[src/rtl/cpu_pkg.sv]
// Shared CPU definitions: bus/address widths and the opcode set used by
// the fetch unit and the controller.
package cpu_pkg;

    localparam int DW = 8;
    localparam int AW = 13;
    localparam int IW = DW + DW;
    localparam int OPW = IW - AW;

    typedef enum logic [2:0] {
        HLT = 3'b000,
        SKZ = 3'b001,
        ADD = 3'b010,
        AND = 3'b011,
        XOR = 3'b100,
        LDA = 3'b101,
        STO = 3'b110,
        JMP = 3'b111
    } opcode_e;

endpackage

[src/rtl/pc_counter.sv]
// Program counter: load from the IR address field, increment with silent
// wrap, and freeze once the processor has halted.
module pc_counter
    import cpu_pkg::*;
#(
    parameter int AW = cpu_pkg::AW
) (
    input  logic          clk,
    input  logic          rst,
    input  logic          freeze_i,
    input  logic          ld_i,
    input  logic          inc_i,
    input  logic [AW-1:0] ld_val_i,
    output logic [AW-1:0] pc_o
);

    logic [AW-1:0] pc_q;
    logic [AW-1:0] pc_d;

    // A load takes priority over an increment.
    always_comb begin
        pc_d = pc_q;
        if (!freeze_i) begin
            if (ld_i) begin
                pc_d = ld_val_i;
            end else if (inc_i) begin
                pc_d = pc_q + AW'(1);
            end
        end
    end

    always_ff @(posedge clk or posedge rst) begin
        if (rst) begin
            pc_q <= '0;
        end else begin
            pc_q <= pc_d;
        end
    end

    assign pc_o = pc_q;

endmodule

[src/rtl/fetch_unit.sv]
// Two-byte instruction fetch: assembles the IR high byte then low byte,
// tracks halt and partial-fetch status, and muxes the memory address.
module fetch_unit
    import cpu_pkg::*;
#(
    parameter int DW = cpu_pkg::DW,
    parameter int AW = cpu_pkg::AW
) (
    input  logic          clk,
    input  logic          rst,
    input  logic [DW-1:0] data,
    input  logic          ld_ir,
    input  logic          inc_pc,
    input  logic          ld_pc,
    input  logic          sel,
    input  logic          halt,
    output logic [2:0]    opcode,
    output logic [AW-1:0] ir_addr,
    output logic [AW-1:0] pc,
    output logic [AW-1:0] addr,
    output logic          ir_valid,
    output logic          halted,
    output logic          fetch_err
);

    localparam int IWL = DW + DW;

    logic [IWL-1:0] ir_q;
    logic [IWL-1:0] ir_d;
    logic           phase_q;
    logic           phase_d;
    logic           ir_valid_q;
    logic           ir_valid_d;
    logic           halted_q;
    logic           halted_d;
    logic           fetch_err_q;
    logic           fetch_err_d;

    // Phase 0 expects the high byte, phase 1 the low byte; dropping ld_ir
    // in phase 1 abandons the instruction and flags the error.
    always_comb begin
        ir_d        = ir_q;
        phase_d     = phase_q;
        ir_valid_d  = 1'b0;
        fetch_err_d = fetch_err_q;
        halted_d    = halted_q | halt;
        if (!halted_q) begin
            if (ld_ir) begin
                if (!phase_q) begin
                    ir_d = {data, ir_q[DW-1:0]};
                end else begin
                    ir_d       = {ir_q[IWL-1:DW], data};
                    ir_valid_d = 1'b1;
                end
                phase_d = ~phase_q;
            end else if (phase_q) begin
                phase_d     = 1'b0;
                fetch_err_d = 1'b1;
            end
        end
    end

    always_ff @(posedge clk or posedge rst) begin
        if (rst) begin
            ir_q        <= '0;
            phase_q     <= 1'b0;
            ir_valid_q  <= 1'b0;
            halted_q    <= 1'b0;
            fetch_err_q <= 1'b0;
        end else begin
            ir_q        <= ir_d;
            phase_q     <= phase_d;
            ir_valid_q  <= ir_valid_d;
            halted_q    <= halted_d;
            fetch_err_q <= fetch_err_d;
        end
    end

    // The PC sees the pre-update IR address, so a simultaneous IR load
    // does not affect the jump target.
    pc_counter #(
        .AW(AW)
    ) u_pc_counter (
        .clk      (clk),
        .rst      (rst),
        .freeze_i (halted_q),
        .ld_i     (ld_pc),
        .inc_i    (inc_pc),
        .ld_val_i (ir_q[AW-1:0]),
        .pc_o     (pc)
    );

    assign opcode    = ir_q[IWL-1:AW];
    assign ir_addr   = ir_q[AW-1:0];
    assign addr      = sel ? pc : ir_addr;
    assign ir_valid  = ir_valid_q;
    assign halted    = halted_q;
    assign fetch_err = fetch_err_q;

endmodule

[config.mk]
export PLATFORM = ihp-sg13g2
export DESIGN_NAME = fetch_unit
export DESIGN_NICKNAME = d
export VERILOG_FILES = /design/src/rtl/cpu_pkg.sv /design/src/rtl/pc_counter.sv /design/src/rtl/fetch_unit.sv
export SDC_FILE = /design/constraint.sdc
export NUM_CORES = 1
export LEC_CHECK = 0
export BUFFER_PORTS_ARGS = -buffer_cell sg13g2_buf_2
export CAP_MARGIN = 20
export CORE_AREA = 18 18 94 97
export CTS_BUF_LIST = sg13g2_buf_4
export DETAILED_ROUTE_END_ITERATION = 12
export DIE_AREA = 0 0 112 115
export GPL_TIMING_DRIVEN = 0
export HOLD_SLACK_MARGIN = 0.06
export PLACE_DENSITY = 0.95
export SLEW_MARGIN = 20
export SYNTH_ARGS = -nofsm -noshare
export SYNTH_HDL_FRONTEND = slang
export SYNTH_SLANG_ARGS = --single-unit
[constraint.sdc]
create_clock -name clk -period 1.7 [get_ports clk]
set_input_delay 0.34 -clock clk [delete_from_list [all_inputs] [get_ports clk]]
set_output_delay 0.34 -clock clk [all_outputs]
set_load 0.01 [all_outputs]
Word-level counts from Yosys, hierarchy flattened
Cells that the tools add are included.
{"block": "totals", "reg_bits": 33, "inputBits": 15, "wordCells": 24}
{"block": "op_classes", "n_addsub": 1, "mux": 7, "n_bitwise": 4, "n_reduce_logical": 5}
{"operator": "two-way mux 13 bit", "count": 3}
{"operator": "adder 13 x 1 -> 13 bit (second input constant)", "count": 1}
{"operator": "AND reduction 3 bit", "count": 3}
{"operator": "two-way mux 1 bit", "count": 4}
{"operator": "inverter 1 bit", "count": 3}
{"operator": "AND reduction 2 bit", "count": 1}
{"operator": "nonzero test 2 bit", "count": 1}
{"operator": "OR 1 bit", "count": 1}

Logic depth before layout (Yosys ltp)
Gate-level depths: netlist (run 1).
{"block": "logic_depth", "ltp_word": 3, "ltp_mapped": 5, "mapped_depth_nobuf": 4}

By module
A second synthesis (run 1) with hierarchy kept.
{"block": "hier_totals", "cells_unflattened": 176, "hier_area_um2": 3231.2}
{"mod": "fetch_unit", "n_inst": 1, "cells_per_inst": 60, "area_per_inst_um2": 1627.5}
{"mod": "pc_counter", "n_inst": 1, "cells_per_inst": 116, "area_per_inst_um2": 1603.7}

Worst setup path before layout (run 1)
OpenSTA, ideal clock, no wires.
{"block": "synth_timing", "path_kind": "reg2reg", "startpoint": "reg u_pc_counter.pc_q[0], in the netlist u_pc_counter.pc_o[0]", "endpoint": "reg u_pc_counter.pc_q[12], in the netlist u_pc_counter.pc_o[12]", "arrival_ns": 0.975, "slack_ns": 0.599, "stages_incl_launch_ff": 6, "period_less_slack_ns": 1.101, "cell_sequence": "dfrbpq_1 buf_8 nand4_1 nor4_1 mux2_1 nand3b_1"}
{"block": "synth_via", "elab_chain_cells": 3}
{"element": "start, declared", "line_no": "pc_counter.sv:17", "rtl": "logic [AW-1:0] pc_q;"}
{"element": "start signal, assigned", "line_no": "pc_counter.sv:36", "rtl": "pc_q <= pc_d;"}
{"element": "adder 13 x 1 -> 13 bit", "line_no": "pc_counter.sv:27", "rtl": "pc_d = pc_q + AW'(1);"}
{"element": "two-way mux 13 bit", "line_no": "pc_counter.sv:26", "rtl": "end else if (inc_i) begin"}
{"element": "two-way mux 13 bit", "line_no": "pc_counter.sv:24", "rtl": "if (ld_i) begin"}
Every way passes these cells. The select of a mux whose other input is x is not followed.
A chain may end at the register's enable or synchronous reset.

Final worst setup path (run 1)
{"block": "layout_timing", "startpoint": "in sel", "endpoint": "out addr[8]"}
{"block": "layout_via", "elab_chain_cells": 1}
{"element": "start, declared", "line_no": "fetch_unit.sv:15", "rtl": "input logic sel,"}
{"element": "two-way mux 13 bit", "line_no": "fetch_unit.sv:95", "rtl": "assign addr = sel ? pc : ir_addr;"}
{"element": "end, declared", "line_no": "fetch_unit.sv:20", "rtl": "output logic [AW-1:0] addr,"}
Every way passes these cells.

==> summary.txt, run 1 <==
Drt
  – DR vias/cell: 6.31
  – 1st-iter DRT viols: 145
  – DRC Markers: 0
  – 1st-pass router iterations: 4
  – Metal3 WL: 3050 um
  – WL final: 7360 um
  – Post-route ant nets: 0
  – Metal2 Wirelength: 3740 um
  – DR vias: 1628
  – Routed wl Metal4: 566 um
  – Post-DR wirelength/cell: 28.5 um

CTS
  – Clock sinks: 33
  – # hold bufs at CTS: 0
  – Later-pin clock latency in the skew report: 0.22 ns
  – Post-CTS Setup Bufs: 0
  – Post-CTS Resized: 0
  – Clock transition at path regs: 0.04 ns
  – Root buffer cell: buf_4
  – # H-tree levels: 3
  – Clk buf depth: 2
  – CTS tree: done
  – CTS Buf Count: 9

Setup path
  – Critical R2R Launch: u_pc_counter.pc_o[0]
  – Reg2Reg Setup Slack: 0.28 ns
  – Worst setup path category: in -> out
  – Worst setup SP type: input port
  – Worst EP arrival: 1.13 ns
  – Slowest CP cell: buf_1
  – CP Depth: 5
  – CP cell instances: buf_2, buf_1, buf_1, mux2_1, buf_2
  – Crit path buffers/inverters: 4
  – Worst Path Required: 1.36 ns
  – Worst R2R End: u_pc_counter.pc_o[12]
  – R2r worst-path depth: 6
  – CP delay by family, top: buffers and inverters
  – Crit-path max FO: 8
  – CP max stage delay: 0.27 ns
  – Critical Path Sink Type: primary output

Yosys
  – Cells after Synth: 167
  – Distinct cells, synth: 25
  – Mapped Avg Cell Area: 18.7 sq um
  – Syn Nets: 182
  – YS warnings: 1
  – Syn Std Cell Area: 3130 sq um
  – Part of the Yosys area used for sequential elements: 51.7%
  – FF+latch count, synth: 33

Outcome
  – Status: completed

Floorplan
  – Die Span Y: 115 um
  – Tap cells: 0
  – Initial Utilization: 54.9%
  – Die area: 12900 sq um
  – Core box area: 5700 sq um
  – Row count: 20
  – IO Pins: 60
  – Die W: 112 um

Timing
  – Max-slew violations: 0
  – Fin crit period: 1.47 ns
  – Worst Tran Pin Value: 0.304 ns
  – RSZ-0062 raised after global routing: false
  – Pins over their fanout limit: 0
  – # setup viols final: 0
  – Slew HR: 87.9%
  – Maximum clock rate: 0.678 GHz
  – Final hold vios: 0
  – Setup TNS Final: 0 ns
  – Period utilisation layout: 86.7%
  – Clock Skew: 0.00411 ns

Finish
  – Most common cell after layout, fill and taps aside: buf_2
  – Most frequent cells in the layout: 59 x buf_2, 33 x dfrbpq_1, 30 x mux2_1, 24 x buf_1, 19 x o21ai_1
  – Final-stage net count: 268
  – Fin cells: 258
  – Area grow syn2layout: 26.2%
  – # diodes: 0
  – Share of cells above drive strength 1: 27.1%
  – Fin area: 3950 sq um

Global route
  – Remaining global-route overflow: 0
  – First-pass GRT wire length: 11000 um
  – Initial antenna violation count: 0
  – Largest net degree at the start of global routing: 9
  – Tot GR Track Use: 8.28%
  – Vias in the first global route: 1542

Power
  – Power Internal: 1.42 mW
  – Pleak: 136 nW
  – Sw power: 0.332 mW
  – Clock power share: 22.5%
  – Switching share of power: 18.9%
  – Comb pwr share: 11.8%
  – PwrDens: 444 nW/um^2
  – Power share of the sequential group: 65.6%
  – VDD IR max: 4.07 mV

Min path
  – Hold Path Depth: 1
  – Startpoint of the worst hold path: fetch_err
  – Worst Hold Path EP: fetch_err
  – Hold WC Path Type: reg -> reg

Placement
  – Placed cell count: 242
  – Area after DPL: 3780 sq um
  – RD Place Congestion: 0.499
  – Dpl hpwl: 5790 um
  – PortBufs: 59

Run
  – # Max-Cap Violations: 0
synth_stat cells, drive strengths merged:
master	n	area, sq um
nor4	4	43.5
inv	7	38.1
nand2	7	50.8
a21oi	4	36.3
nor2	11	79.8
and3	2	25.4
buf	9	81.6
mux2	30	544
nor3	4	36.3
nand3	3	27.2
dfrbpq	33	1620
a21o	4	50.8
nand4	5	54.4
o21ai	19	172
and4	1	14.5
nand3b	1	12.7
a22oi	6	65.1
and2	2	18.1
or4	3	43.5
a221oi	1	14.5
nand2b	3	27.2
nor2b	4	36.3
or2	4	38.1
flip-flops by register name (all words and copies together), names as in the netlist:
signal	count
fetch_err	1
ir_valid	1
ir_q	16
halted	1
u_pc_counter.pc_o	13
phase_q	1
per-layer routing:
metal	GRT usage [%]	vias up	share of wire, %
Metal1	-	809	-
Metal2	23.0	728	51
Metal3	11.4	91	41
Metal4	0.427	0	7.7
Metal5	0	-	0
stage by stage:
stage | hold WS [ns] | util (%) | setup WS, ns | power [mW]
2_1_floorplan | 0.291 | - | 0.580 | 1.26
3_3_place_gp | 0.272 | 64.3 | 0.296 | 1.36
3_5_place_dp | 0.279 | 66.3 | 0.206 | 1.37
4_1_cts | 0.288 | 69.3 | 0.201 | 1.76
5_1_grt | 0.274 | 69.3 | 0.136 | 1.82
6_report | 0.285 | 69.3 | 0.226 | 1.75
logic make-up after synthesis:
group / after synthesis / synth area share [%]
flops: 33 / 51.7
buf+inv: 16 / 3.83
compound gates: 34 / 10.8
simple gates: 54 / 16.2
mux: 30 / 17.4
how the worst max path moves through the flow:
| stage | startpoint | end | slack (ns) |
|---|---|---|---|
| 4_1_cts | sel | addr[8] | 0.20 |
| 2_1_floorplan | rst | fetch_err | 0.58 |
| 6_report | sel | addr[8] | 0.23 |
| 5_1_grt | u_pc_counter.pc_o[0] | u_pc_counter.pc_o[12] | 0.14 |
| 3_3_place_gp | sel | addr[9] | 0.30 |
| 3_5_place_dp | sel | addr[8] | 0.21 |
final cells by class:
| type | count | area [sq um] |
|---|---|---|
| fillers | 265 | 1750 |
| plain buffers | 9 | 81.6 |
| clock inverters | 7 | 38.1 |
| multi-input cells | 118 | 1390 |
| clock buffers | 9 | 131 |
| flip-flops and latches | 33 | 1620 |
| inverters | 7 | 38.1 |
| repair buffers | 75 | 651 |
power by group through the flow:
stage / Combinational [mW] / Clock [mW] / Sequential [mW]
floorplan: 0.0955 / 0 / 1.16
global placement: 0.196 / 0 / 1.16
detailed placement: 0.211 / 0 / 1.16
CTS: 0.212 / 0.400 / 1.15
global route: 0.228 / 0.434 / 1.16
finish: 0.208 / 0.396 / 1.15
No activity file was read; power rests on OpenSTA's default activity.
==> inputs of run 2 (changes only) <==
CELL_PAD_IN_SITES_DETAIL_PLACEMENT = 2   (was unset)
CELL_PAD_IN_SITES_GLOBAL_PLACEMENT = 2   (was unset)
CORE_AREA = 18 18 111 114   (was 18 18 94 97)
DIE_AREA = 0 0 129 132   (was 0 0 112 115)
==> run 2 against run 1 <==
Effect of this change: cell count grew 0.39%; critical path type unchanged; highest routed layer unchanged; largest power group unchanged; clock power grew 4%; total power grew 1.4%; critical endpoint is now addr[9].
==> summary.txt, run 2 (same netlist as run 1, synthesis figures left out) <==
Timing
  – Final hold vios: 0
  – Clock Skew: 0.00313 ns
  – Setup TNS Final: 0 ns
  – Period utilisation layout: 88.6%
  – Max-slew violations: 0
  – Worst Tran Pin Value: 0.301 ns
  – Fin crit period: 1.51 ns
  – Maximum clock rate: 0.664 GHz
  – Pins over their fanout limit: 0
  – # setup viols final: 0
  – RSZ-0062 raised after global routing: false
  – Final setup margin: 0.193 ns
  – Slew HR: 88.0%

Setup path
  – Crit-path max FO: 8
  – Critical Path Sink Type: primary output
  – Worst setup SP type: input port
  – R2r worst-path depth: 5
  – Worst R2R End: u_pc_counter.pc_o[12]
  – Worst Path Required: 1.36 ns
  – Worst setup path category: in -> out
  – Reg2Reg Setup Slack: 0.40 ns
  – Critical R2R Launch: u_pc_counter.pc_o[4]
  – Worst EP arrival: 1.17 ns

Finish
  – # diodes: 0
  – Register with the most flip-flops: ir_q
  – Share of cells above drive strength 1: 27.0%
  – Final-stage net count: 269
  – Area grow syn2layout: 26.5%
  – Max reg flops: 16
  – Most common cell after layout, fill and taps aside: buf_2
  – Fin cells: 259
  – Most frequent cells in the layout: 59 x buf_2, 33 x dfrbpq_1, 30 x mux2_1, 25 x buf_1, 19 x o21ai_1
  – Final Core Density: 45.2%

Min path
  – Startpoint of the worst hold path: halt
  – Worst Hold Path EP: halted
  – Hold Path Depth: 2
  – Hold WC Path Type: in -> reg

Drt
  – 1st-iter DRT viols: 104
  – Post-DR wirelength/cell: 33.7 um
  – DRC Markers: 0
  – 1st-pass router iterations: 4
  – DR vias/cell: 6.11
  – WL final: 8740 um
  – Post-route ant nets: 0
  – DR vias: 1582

CTS
  – Later-pin clock latency in the skew report: 0.23 ns
  – Post-CTS Resized: 0
  – Clk buf depth: 2
  – CTS Buf Count: 9
  – Clock transition at path regs: 0.04 ns
  – CTS tree: done
  – Root buffer cell: buf_4
  – Post-CTS Setup Bufs: 0
  – # hold bufs at CTS: 0
  – Clock sinks: 33
  – # H-tree levels: 3

Power
  – Total chip power: 1.78 mW
  – Pleak: 314 nW
  – PwrDens: 450 nW/um^2
  – VDD IR max: 3.01 mV

Placement
  – Dpl hpwl: 6810 um
  – Placement Setup Slack: 0.177 ns
  – RD Place Congestion: 0.503
  – PortBufs: 59
  – Placed cell count: 243

Floorplan
  – Tap cells: 0
  – Row count: 25
  – Die Span Y: 132 um
  – Core box area: 8750 sq um
  – IO Pins: 60
  – Die area: 17000 sq um
  – Initial Utilization: 35.7%
  – Die W: 129 um

Global route
  – Vias in the first global route: 1760
  – Tot GR Track Use: 7.27%
  – Largest net degree at the start of global routing: 9
  – First-pass GRT wire length: 13200 um
  – Initial antenna violation count: 0
  – Remaining global-route overflow: 0

Outcome
  – Status: completed

Run
  – # Max-Cap Violations: 0
-- run 2: cell type report --
cell class	count	area, sq um
timing repair buffer	76	659
sequential	33	1620
clock buffer	9	131
clock inverter	7	38.1
buffer	9	81.6
multi-input combinational	118	1390
fill	580	4800
inverter	7	38.1
-- run 2: stage by stage --
step	hold WS, ns	area (sq um)
finish	0.273	3960
CTS	0.263	3960
detailed placement	0.280	3790
global placement	0.272	3660
global route	0.248	3960
floorplan	0.291	3130
-- run 2: layer usage --
| metal | part of all wire, % | track usage, % | routed length, um | up-vias |
|---|---|---|---|---|
| Metal1 | - | - | - | 809 |
| Metal2 | 56 | 19.0 | 4930 | 753 |
| Metal3 | 42 | 10.9 | 3690 | 20 |
| Metal4 | 1.3 | 0 | 112 | 0 |
| Metal5 | 0 | 0 | 0 | - |
-- run 2: worst max-delay path, cell delays in order --
cell    delay (ns)
buf_2         0.08
buf_1         0.13
buf_1         0.29
mux2_1        0.23
buf_2         0.10
-- run 2: worst max path at each step --
stage               start               endpoint  slack [ns]  depth (start not counted)
CTS                   sel                addr[7]        0.16                          5
detailed placement    sel                addr[7]        0.18                          5
global placement      rst  u_pc_counter.pc_o[12]        0.29                          2
global route          sel                addr[7]        0.11                          5
finish                sel                addr[9]        0.19                          5
floorplan             rst              fetch_err        0.58                          1
-- run 2: where the power goes --
| group | switching (mW) | total [mW] | internal [mW] |
|---|---|---|---|
| Sequential | 0.0480 | 1.16 | 1.11 |
| Combinational | 0.104 | 0.214 | 0.109 |
| Clock | 0.203 | 0.410 | 0.206 |
==> inputs of run 3 (changes only) <==
CELL_PAD_IN_SITES_DETAIL_PLACEMENT = 1   (was 2)
==> run 3 against run 2 <==
Effect of this change: flip-flop and latch count unchanged; combinational power about the same; critical path depth unchanged; routed wire length decreased by 6.8%; via count decreased by 0.95%; clock power about the same; count of clock-buffer cells in the layout unchanged; register-to-register slack about the same; highest routed layer unchanged.
==> summary.txt, run 3 (same netlist as run 1, synthesis figures left out) <==
Global route
  – Largest net degree at the start of global routing: 9
  – Remaining global-route overflow: 0
  – Initial antenna violation count: 0
  – First-pass GRT wire length: 12400 um
  – Vias in the first global route: 1716
  – Tot GR Track Use: 6.76%

Floorplan
  – Core box area: 8750 sq um
  – IO Pins: 60
  – Die W: 129 um
  – Die Span Y: 132 um
  – Tap cells: 0
  – Die area: 17000 sq um
  – Row count: 25
  – Initial Utilization: 35.7%

Timing
  – Worst Tran Pin Value: 0.294 ns
  – Fin crit period: 1.49 ns
  – Pins over their fanout limit: 0
  – RSZ-0062 raised after global routing: false
  – Final hold vios: 0
  – Setup TNS Final: 0 ns
  – Period utilisation layout: 87.5%
  – Maximum clock rate: 0.672 GHz
  – Clock Skew: 0.00530 ns
  – # setup viols final: 0
  – Final setup margin: 0.212 ns
  – Slew HR: 88.3%
  – Max-slew violations: 0

CTS
  – Post-CTS Setup Bufs: 0
  – Post-CTS Resized: 0
  – Later-pin clock latency in the skew report: 0.22 ns
  – CTS tree: done
  – Clock transition at path regs: 0.04 ns
  – Clock sinks: 33
  – Clk buf depth: 2
  – CTS Buf Count: 9
  – # H-tree levels: 3
  – # hold bufs at CTS: 0
  – Root buffer cell: buf_4

Placement
  – Placed cell count: 243
  – PortBufs: 59
  – Dpl hpwl: 6570 um
  – RD Place Congestion: 0.503
  – Area after DPL: 3790 sq um
  – Placement Setup Slack: 0.189 ns

Setup path
  – CP startpoint: sel
  – Reg2Reg Setup Slack: 0.39 ns
  – Crit-path max FO: 8
  – Slowest CP cell: buf_1
  – Worst setup SP type: input port
  – Worst Path Required: 1.36 ns
  – CP delay by family, top: buffers and inverters
  – Critical R2R Launch: u_pc_counter.pc_o[4]
  – Critical Path Sink Type: primary output
  – Worst EP arrival: 1.15 ns
  – Crit path buffers/inverters: 4
  – CP max stage delay: 0.28 ns
  – R2r worst-path depth: 5
  – CP cell instances: buf_2, buf_1, buf_1, mux2_1, buf_2
  – Worst setup path category: in -> out
  – Worst R2R End: u_pc_counter.pc_o[12]

Min path
  – Hold Path Depth: 2
  – Hold WC Path Type: in -> reg
  – Startpoint of the worst hold path: halt
  – Worst Hold Path EP: halted

Drt
  – 1st-iter DRT viols: 74
  – Post-route ant nets: 0
  – WL final: 8140 um
  – DR vias: 1567
  – DR vias/cell: 6.05
  – Post-DR wirelength/cell: 31.4 um
  – DRC Markers: 0
  – 1st-pass router iterations: 4

Power
  – PwrDens: 448 nW/um^2
  – VDD IR max: 3.83 mV
  – Pleak: 293 nW

Finish
  – Register with the most flip-flops: ir_q
  – Final-stage net count: 269
  – Max reg flops: 16
  – Final Core Density: 45.2%
  – Share of cells above drive strength 1: 27.0%
  – Most frequent cells in the layout: 59 x buf_2, 33 x dfrbpq_1, 30 x mux2_1, 25 x buf_1, 19 x o21ai_1
  – # diodes: 0
  – Most common cell after layout, fill and taps aside: buf_2
  – Fin area: 3960 sq um
  – Layout fillers: 629
  – Area grow syn2layout: 26.5%
  – Fin cells: 259

Outcome
  – Status: completed

Run
  – # Max-Cap Violations: 0
[run 3: cell counts in the layout (fill, tap and decap cells not counted)]
No cell type changed its count.
[run 3: metal layers]
metal   part of all wire (%)  vias to the layer above  wire length [um]  track usage (%)
Metal2                    54                      731              4430             16.7
Metal1                     -                      814                 -                -
Metal5                     0                        -                 0                0
Metal3                    44                       22              3580             10.9
Metal4                   1.7                        0               141           0.0270
[run 3: final cells by class]
cell class | count | area [sq um] | share of cell area [%]
clock buffer | 9 | 131 | 3.30
sequential | 33 | 1620 | 40.9
inverter | 7 | 38.1 | 0.963
clock inverter | 7 | 38.1 | 0.963
multi-input combinational | 118 | 1390 | 35.2
buffer | 9 | 81.6 | 2.06
timing repair buffer | 76 | 659 | 16.7
[run 3: power by group]
group / internal, mW / switching [mW]
clock: 0.206 / 0.200
combinational: 0.109 / 0.102
sequential: 1.11 / 0.0452
total: 1.42 / 0.347
[run 3: worst max-delay path by stage]
stage | cells past startpoint | end
2_1_floorplan | 1 | fetch_err
3_3_place_gp | 2 | u_pc_counter.pc_o[12]
3_5_place_dp | 5 | addr[7]
4_1_cts | 5 | addr[9]
5_1_grt | 5 | addr[9]
6_report | 5 | addr[7]
[run 3: metrics by stage]
stage / power [mW] / hold slack [ns]
finish: 1.77 / 0.284
global route: 1.84 / 0.261
CTS: 1.78 / 0.273
detailed placement: 1.38 / 0.279
global placement: 1.37 / 0.272
floorplan: 1.26 / 0.291
